==> config.mk <==
export PLATFORM = asap7
export DESIGN_NAME = prism_counter_bank
export DESIGN_NICKNAME = d
export VERILOG_FILES = /design/src/rtl/prism_counter_bank.sv
export SDC_FILE = /design/constraint.sdc
export NUM_CORES = 1
export LEC_CHECK = 0
export BUFFER_PORTS_ARGS = -buffer_cell BUFx2_ASAP7_75t_R
export CAP_MARGIN = 20
export CORE_ASPECT_RATIO = 1.25
export CORE_UTILIZATION = 52
export CORNER = TC
export DETAILED_ROUTE_END_ITERATION = 16
export HOLD_SLACK_MARGIN = 8.0
export PLACE_DENSITY = 0.73
export RECOVER_POWER = 100
export SYNTH_ARGS = -nofsm -noshare
export SYNTH_HDL_FRONTEND = slang
export SYNTH_SLANG_ARGS = --single-unit
==> constraint.sdc <==
# times in ps, capacitances in fF
create_clock -name clk -period 1010 [get_ports clk]
set_input_delay 151.5 -clock clk [delete_from_list [all_inputs] [get_ports clk]]
set_output_delay 151.5 -clock clk [all_outputs]
set_load 2 [all_outputs]
==> src/rtl/prism_counter_bank.sv <==
// prism_counter_bank: bank of NUM_CH preloadable down-counters driven by FSM strobes,
// with zero flags, sticky terminal-count events and a maskable interrupt on a 6-bit register bus.
module prism_counter_bank #(
    parameter int NUM_CH = 2,
    parameter int CNT_W  = 28
) (
    input  logic              clk,
    input  logic              rst_n,
    input  logic [5:0]        address,
    input  logic [31:0]       data_in,
    input  logic [1:0]        data_write_n,
    output logic [31:0]       data_out,
    input  logic              fsm_run,
    input  logic [NUM_CH-1:0] dec_req,
    input  logic [NUM_CH-1:0] load_req,
    output logic [NUM_CH-1:0] zero,
    output logic              irq
);
    logic [CNT_W-1:0]  preload [NUM_CH];
    logic [CNT_W-1:0]  count   [NUM_CH];
    logic [NUM_CH-1:0] auto_reload, irq_en, status, ev, wr_pre, wr_cnt, w1c;
    logic              cnt_en, wr, act;
    logic              unused_data;
    assign wr          = data_write_n == 2'b10;
    assign act         = fsm_run & cnt_en;
    assign irq         = |(status & irq_en);
    assign w1c         = (wr && address == 6'h04) ? data_in[NUM_CH-1:0] : {NUM_CH{1'b0}};
    assign unused_data = ^data_in;
    always_comb begin
        data_out = '0;
        wr_pre   = '0;
        wr_cnt   = '0;
        zero     = '0;
        ev       = '0;
        if (address == 6'h00) begin
            data_out[NUM_CH-1:0]  = auto_reload;
            data_out[8 +: NUM_CH] = irq_en;
            data_out[16]          = cnt_en;
        end
        if (address == 6'h04) data_out[NUM_CH-1:0] = status;
        for (int c = 0; c < NUM_CH; c++) begin
            wr_pre[c] = wr && address == 6'(16 + 8 * c);
            wr_cnt[c] = wr && address == 6'(20 + 8 * c);
            zero[c]   = count[c] == '0;
            // only a plain decrement from 1 is a terminal count; writes and reloads pre-empt it
            ev[c]     = act && dec_req[c] && !load_req[c] && !wr_cnt[c] && count[c] == CNT_W'(1);
            if (address == 6'(16 + 8 * c)) data_out = 32'(preload[c]);
            if (address == 6'(20 + 8 * c)) data_out = 32'(count[c]);
        end
    end
    always_ff @(posedge clk) begin
        if (!rst_n) begin
            auto_reload <= '0;
            irq_en      <= '0;
            cnt_en      <= 1'b0;
            status      <= '0;
            for (int c = 0; c < NUM_CH; c++) begin
                preload[c] <= '0;
                count[c]   <= '0;
            end
        end else begin
            if (wr && address == 6'h00) begin
                auto_reload <= data_in[NUM_CH-1:0];
                irq_en      <= data_in[8 +: NUM_CH];
                cnt_en      <= data_in[16];
            end
            status <= (status & ~w1c) | ev;
            for (int c = 0; c < NUM_CH; c++) begin
                if (wr_pre[c]) preload[c] <= data_in[CNT_W-1:0];
                if (wr_cnt[c]) count[c] <= data_in[CNT_W-1:0];
                else if (act && load_req[c]) count[c] <= preload[c];
                else if (act && dec_req[c])
                    count[c] <= zero[c] ? (auto_reload[c] ? preload[c] : count[c]) : count[c] - CNT_W'(1);
            end
        end
    end
endmodule
==> impl_metrics.env, run 1 <==
export IMPL_drt_wl_total_um=3140
export IMPL_cp_num_buf_inv=2
export IMPL_path_cells="AND4x1 -> AND4x1 -> NAND2x1 -> INVx1 -> BUFx2"
export IMPL_crit_path_start_kind="flip-flop"
export IMPL_nNetsFinal=1019
export IMPL_drc=0
export IMPL_crit_path_max_fanout=18
export IMPL_drt_pass1_iterations=4
export IMPL_grt_pass1_wl_um=4740
export IMPL_diodes=0
export IMPL_path_delay_family="simple AND/OR/NAND/NOR gates"
export IMPL_synth_top_area_cell="DFFHQNx1"
export IMPL_fp_dieH_um=18.7
export IMPL_syn_to_final_growth_pct=7.56
export IMPL_syn_area_per_cell_sq_um=0.122
export IMPL_synth_flop_cell="DFFHQNx1"
export IMPL_dieArea_sq_um=288
export IMPL_rsz0062_at_grt="false"
export IMPL_cp_arrival_ps=530
export IMPL_synthTopCellsByCount="AO21x1 (134), DFFHQNx1 (119), INVx1 (114)"
export IMPL_synth_area_leaders="DFFHQNx1 (30%), AO21x1 (10%), AND3x1 (7.7%)"
export IMPL_final_setup_tns_ps=0
export IMPL_seq_power_share=0.402
export IMPL_tightest_slew_ps=230
export IMPL_power_density_mw_per_mm2=2860
export IMPL_p_leak_nw=121
export IMPL_portBuffers=73
export IMPL_cts_root_buf="BUFx4"
export IMPL_grt_max_degree=46
export IMPL_crit_path_frequent_cell="AND4x1"
export IMPL_num_io_pins=82
export IMPL_die_w_um=15.4
export IMPL_peakVddDrop_mv=1.05
export IMPL_maxSlewViolCount=0
export IMPL_drt_iter0_drc=322
export IMPL_finalSetupViolCount=0
export IMPL_dp_hpwl_um=2180
export IMPL_rrSetupSlack_ps=489
export IMPL_netSwitchingFraction=0.255
export IMPL_synth_area_sq_um=116
export IMPL_drive_above_1_share=0.272
export IMPL_worstSetupPathType="reg2out"
export IMPL_finClkSkew_ps=6.52
export IMPL_min_period_over_period=0.674
export IMPL_insertion_delay_ps=86
export IMPL_h_tree_depth=4
export IMPL_yosysWarnings=1
export IMPL_clkSinkCount=119
export IMPL_clock_fmax_ghz=1.47
export IMPL_grtUsageTotal=0.133
export IMPL_start_util=0.530
export IMPL_routabilityCongestion=0.572
export IMPL_slew_headroom=0.282
export IMPL_ys_ff_latch=119
export IMPL_period_minus_slack_ps=681
export IMPL_crit_path_end_kind="output port"
export IMPL_cts_resized=0
export IMPL_crit_required_ps=859
export IMPL_cts_buffers=17
export IMPL_cts_hold_buf=0
export IMPL_final_antenna_net_count=0
export IMPL_p_switching_mw=0.0913
export IMPL_pwr_share_clk=0.496
export IMPL_coreArea_sq_um=220
export IMPL_yosysSeqAreaShare=0.298
export IMPL_grt_overflow=0
export IMPL_grt_pass1_vias=8710
export IMPL_p_int_mw=0.266
export IMPL_yosys_cell_count_top_type="AO21x1"
export IMPL_synth_top_area_share=0.298
export IMPL_status="completed"
export IMPL_fp_row_count=61
export IMPL_drv_cap=0
export IMPL_hold_violations=0
export IMPL_cp_slowest_cell="AND4x1"
export IMPL_hp_class="reg2reg"
export IMPL_fin_util=0.570
export IMPL_clk_path_buf_depth=2
export IMPL_combPwrFrac=0.103
export IMPL_vias_per_cell=8.83
export IMPL_cts_tree="built"
export IMPL_n_fill_cell=1218
export IMPL_vias=9770
export IMPL_wl_per_cell_um=2.84
export IMPL_postCtsSetupBuffers=0
export IMPL_max_stage_delay_ps=105
export IMPL_synth_async_sr_flop_share=0
export IMPL_syn_inst=955
export IMPL_yosysUniqueCellTypes=44
export IMPL_clk_pin_slew_worst_paths_ps=15
[worst register-to-register path, stage by stage (launching register included)]
cell      delay [ps]
DFFHQNx1          69
AND4x1            72
AND4x1           105
NAND2x1           87
INVx1             74
AO21x1            46
AOI221x1          23
AO32x1            38
[layout make-up]
class / count / area [sq um] / area share
tie cells: 4 / 0.175 / 0.00140
flip-flops and latches: 119 / 34.7 / 0.277
well taps: 122 / 3.56 / 0.0284
inverters: 116 / 5.12 / 0.0409
repair buffers: 78 / 5.72 / 0.0457
multi-input cells: 636 / 69.9 / 0.559
clock inverters: 10 / 0.919 / 0.00734
clock buffers: 22 / 5.00 / 0.0400
[sequential cells by signal, summed over array words and instances (netlist names)]
| name | flops |
|---|---|
| count | 56 |
| preload | 56 |
| auto_reload | 2 |
| irq_en | 2 |
| status | 2 |
| cnt_en | 1 |
[worst paths after layout]
kind / from / depth (start not counted) / endpoint
setup / recovery: count[0][0] / 5 / zero[0]
hold / removal: count[1][15] / 1 / count[1][15]
hold reg to reg: count[1][15] / 1 / count[1][15]
setup reg to reg: count[0][0] / 7 / count[0][22]
[per-layer routing]
layer	GRT usage	vias to the layer above	part of all wire	wire (um)
M1	-	3567	-	-
M2	0.307	5340	0.34	1080
M3	0.278	777	0.51	1590
M4	0.0283	86	0.12	382
M5	0.0302	0	0.028	87
M6	0	0	0	0
M7	0	-	0	0
[kinds of logic after synthesis]
kind of cell	Yosys count	share of synthesized area
compound gates	361	0.363
simple gates	249	0.203
buf+inv	199	0.0991
flops	119	0.298
xor+xnor	26	0.0358
other cells	1	0.000376
[through the flow]
step | instance area [sq um] | total power, mW | setup WS, ps | std cells | hold slack [ps]
after CTS | 125 | 0.357 | 358 | 1107 | 64.8
after detailed placement | 119 | 0.185 | 360 | 1075 | 64.8
after global routing | 125 | 0.363 | 315 | 1107 | 66.8
after global placement | 119 | 0.184 | 362 | 1075 | 64.0
final | 125 | 0.358 | 329 | 1107 | 65.0
after floorplan | 116 | 0.177 | 467 | 958 | 60.7
[layout by cell type, fill, tap and decap left out, types with 9 or more instances in the layout]
cell type | Yosys | layout
OA222x2 | 9 | 9
AND5x1 | 13 | 13
DFFHQNx1 | 119 | 119
OAI22x1 | 36 | 36
OR3x1 | 20 | 20
XNOR2x2 | 20 | 20
OA211x2 | 41 | 41
BUFx2 | 73 | 76
NAND2x1 | 33 | 33
AOI21x1 | 16 | 16
AND3x1 | 103 | 104
OAI21x1 | 13 | 13
AO21x1 | 134 | 134
AO32x1 | 13 | 13
INVx1 | 114 | 115
AO221x1 | 38 | 38
AND2x2 | 26 | 26
AND4x1 | 34 | 34
OA21x2 | 31 | 31
BUFx10 | 0 | 17
[power by group through the flow]
stage / registers (mW) / logic (mW) / clock network (mW)
after floorplan: 0.148 / 0.0298 / 0
after global placement: 0.148 / 0.0364 / 0
after detailed placement: 0.148 / 0.0365 / 0
after CTS: 0.144 / 0.0366 / 0.177
after global routing: 0.144 / 0.0381 / 0.182
final: 0.144 / 0.0367 / 0.177
No activity file was read; power rests on OpenSTA's default activity.
==> run 2: changes to the inputs <==
==> constraint.sdc (replaced) <==
# times in ps, capacitances in fF
create_clock -name clk -period 675 [get_ports clk]
set_input_delay 101.25 -clock clk [delete_from_list [all_inputs] [get_ports clk]]
set_output_delay 101.25 -clock clk [all_outputs]
set_load 2 [all_outputs]
==> run 2 against run 1 <==
Effect of this change: largest power group unchanged; largest cell class unchanged; die area unchanged; highest routed layer unchanged; critical path type is now in2out; global-route usage up 0.12 points; cell count up 0.63%; clock power up 80%.
==> impl_metrics.env, run 2 (synthesis gave the netlist of run 1 again) <==
export IMPL_finalSetupViolCount=0
export IMPL_top_regs="count (56), preload (56)"
export IMPL_p_leak_nw=125
export IMPL_peakVddDrop_mv=2.08
export IMPL_rrSetupSlack_ps=232
export IMPL_hold_ws_ps=50.6
export IMPL_fp_row_count=61
export IMPL_drc=0
export IMPL_vias=9784
export IMPL_portBuffers=73
export IMPL_hp_class="in2reg"
export IMPL_finClkSkew_ps=6.10
export IMPL_drt_pass1_iterations=4
export IMPL_vias_per_cell=8.78
export IMPL_final_setup_tns_ps=0
export IMPL_die_w_um=15.4
export IMPL_cts_root_buf="BUFx4"
export IMPL_wl_per_cell_um=2.87
export IMPL_slew_headroom=0.280
export IMPL_hold_violations=0
export IMPL_whs_endpoint="count[1][23]"
export IMPL_crit_path_end_kind="output port"
export IMPL_num_io_pins=82
export IMPL_grt_overflow=0
export IMPL_r2r_end="count[0][19]"
export IMPL_drv_cap=0
export IMPL_maxSlewViolCount=0
export IMPL_drt_iter0_drc=325
export IMPL_syn_to_final_growth_pct=9.26
export IMPL_rsz0062_at_grt="false"
export IMPL_insertion_delay_ps=86
export IMPL_crit_path_start_kind="primary input"
export IMPL_max_stage_delay_ps=96
export IMPL_crit_path_frequent_cell="BUFx2"
export IMPL_postCtsSetupBuffers=0
export IMPL_routabilityCongestion=0.577
export IMPL_crit_path_max_fanout=13
export IMPL_nNetsFinal=1026
export IMPL_status="completed"
export IMPL_layout_commonest_cell="AO21x1"
export IMPL_crit_required_ps=574
export IMPL_cts_hold_buf=0
export IMPL_drt_wl_total_um=3200
export IMPL_min_period_over_period=0.821
export IMPL_grtUsageTotal=0.134
export IMPL_worstReg2RegStart="count[0][16]"
export IMPL_period_minus_slack_ps=554
export IMPL_cts_buffers=17
export IMPL_cts_tree="built"
export IMPL_start_util=0.530
export IMPL_drive_above_1_share=0.278
export IMPL_final_antenna_net_count=0
export IMPL_cp_arrival_ps=453
export IMPL_dp_hpwl_um=2210
export IMPL_fp_dieH_um=18.7
export IMPL_clock_fmax_ghz=1.81
export IMPL_tightest_slew_ps=230
export IMPL_grt_max_degree=32
export IMPL_diodes=0
export IMPL_dieArea_sq_um=288
export IMPL_hp_start="data_in[23]"
export IMPL_r2r_cells=7
export IMPL_cp_slowest_cell="OR4x1"
export IMPL_whs_path_depth=3
export IMPL_grt_pass1_wl_um=4740
export IMPL_grt_pass1_vias=8621
export IMPL_path_cells="BUFx2 -> INVx1 -> OR4x1 -> BUFx2 -> OA222x2 -> OA211x2 -> INVx1 -> BUFx2"
export IMPL_power_density_mw_per_mm2=4630
export IMPL_coreArea_sq_um=220
export IMPL_clkSinkCount=119
export IMPL_worstSetupPathType="in2out"
export IMPL_n_fill_cell=1241
export IMPL_h_tree_depth=4
export IMPL_layout_common_cells="AO21x1 (134), DFFHQNx1 (119), INVx1 (114)"
export IMPL_cts_resized=0
export IMPL_clk_pin_slew_worst_paths_ps=14
export IMPL_clk_path_buf_depth=2
## run 2: worst max-delay path: cells and delay by family
kind	cells	cell delay, ps
buf+inv	5	163
simple gates	1	96
compound gates	2	83
## run 2: area by class of cell
| type | count | area (sq um) | share of cell area |
|---|---|---|---|
| multi-input cells | 636 | 69.9 | 0.550 |
| repair buffers | 85 | 6.36 | 0.0500 |
| inverters | 116 | 5.13 | 0.0404 |
| tie cells | 4 | 0.175 | 0.00138 |
| flip-flops and latches | 119 | 34.7 | 0.273 |
| clock inverters | 2 | 0.175 | 0.00138 |
| well taps | 122 | 3.56 | 0.0280 |
| clock buffers | 30 | 7.07 | 0.0556 |
## run 2: worst max path at each step
stage,from,to,slack (ps),cells after the start
final,address[2],data_out[8],121,8
after global routing,address[2],data_out[8],111,8
after CTS,address[5],data_out[3],148,6
after detailed placement,address[2],count[1][10],129,6
after global placement,address[2],count[1][10],132,6
after floorplan,address[5],data_out[19],233,7
## run 2: power by group
part	switching (mW)	internal [mW]	total, mW
logic	0.0328	0.0230	0.0559
registers	0.00336	0.212	0.215
clock network	0.0952	0.223	0.318
total	0.131	0.457	0.589
## run 2: stage by stage
step	util	setup WS (ps)	total power, mW	cells	cell area (sq um)
floorplan	-	233	0.265	958	116
global placement	0.547	132	0.277	1082	120
detailed placement	0.547	129	0.277	1082	120
CTS	0.580	148	0.588	1114	127
global route	0.579	111	0.597	1114	127
finish	0.579	121	0.589	1114	127
## run 2: per-layer routing
| layer | GRT usage | up-vias | wire (um) |
|---|---|---|---|
| M6 | 0 | 0 | 0 |
| M5 | 0.0305 | 0 | 83 |
| M4 | 0.0262 | 82 | 378 |
| M7 | 0 | - | 0 |
| M2 | 0.304 | 5373 | 1090 |
| M1 | - | 3581 | - |
| M3 | 0.286 | 748 | 1650 |
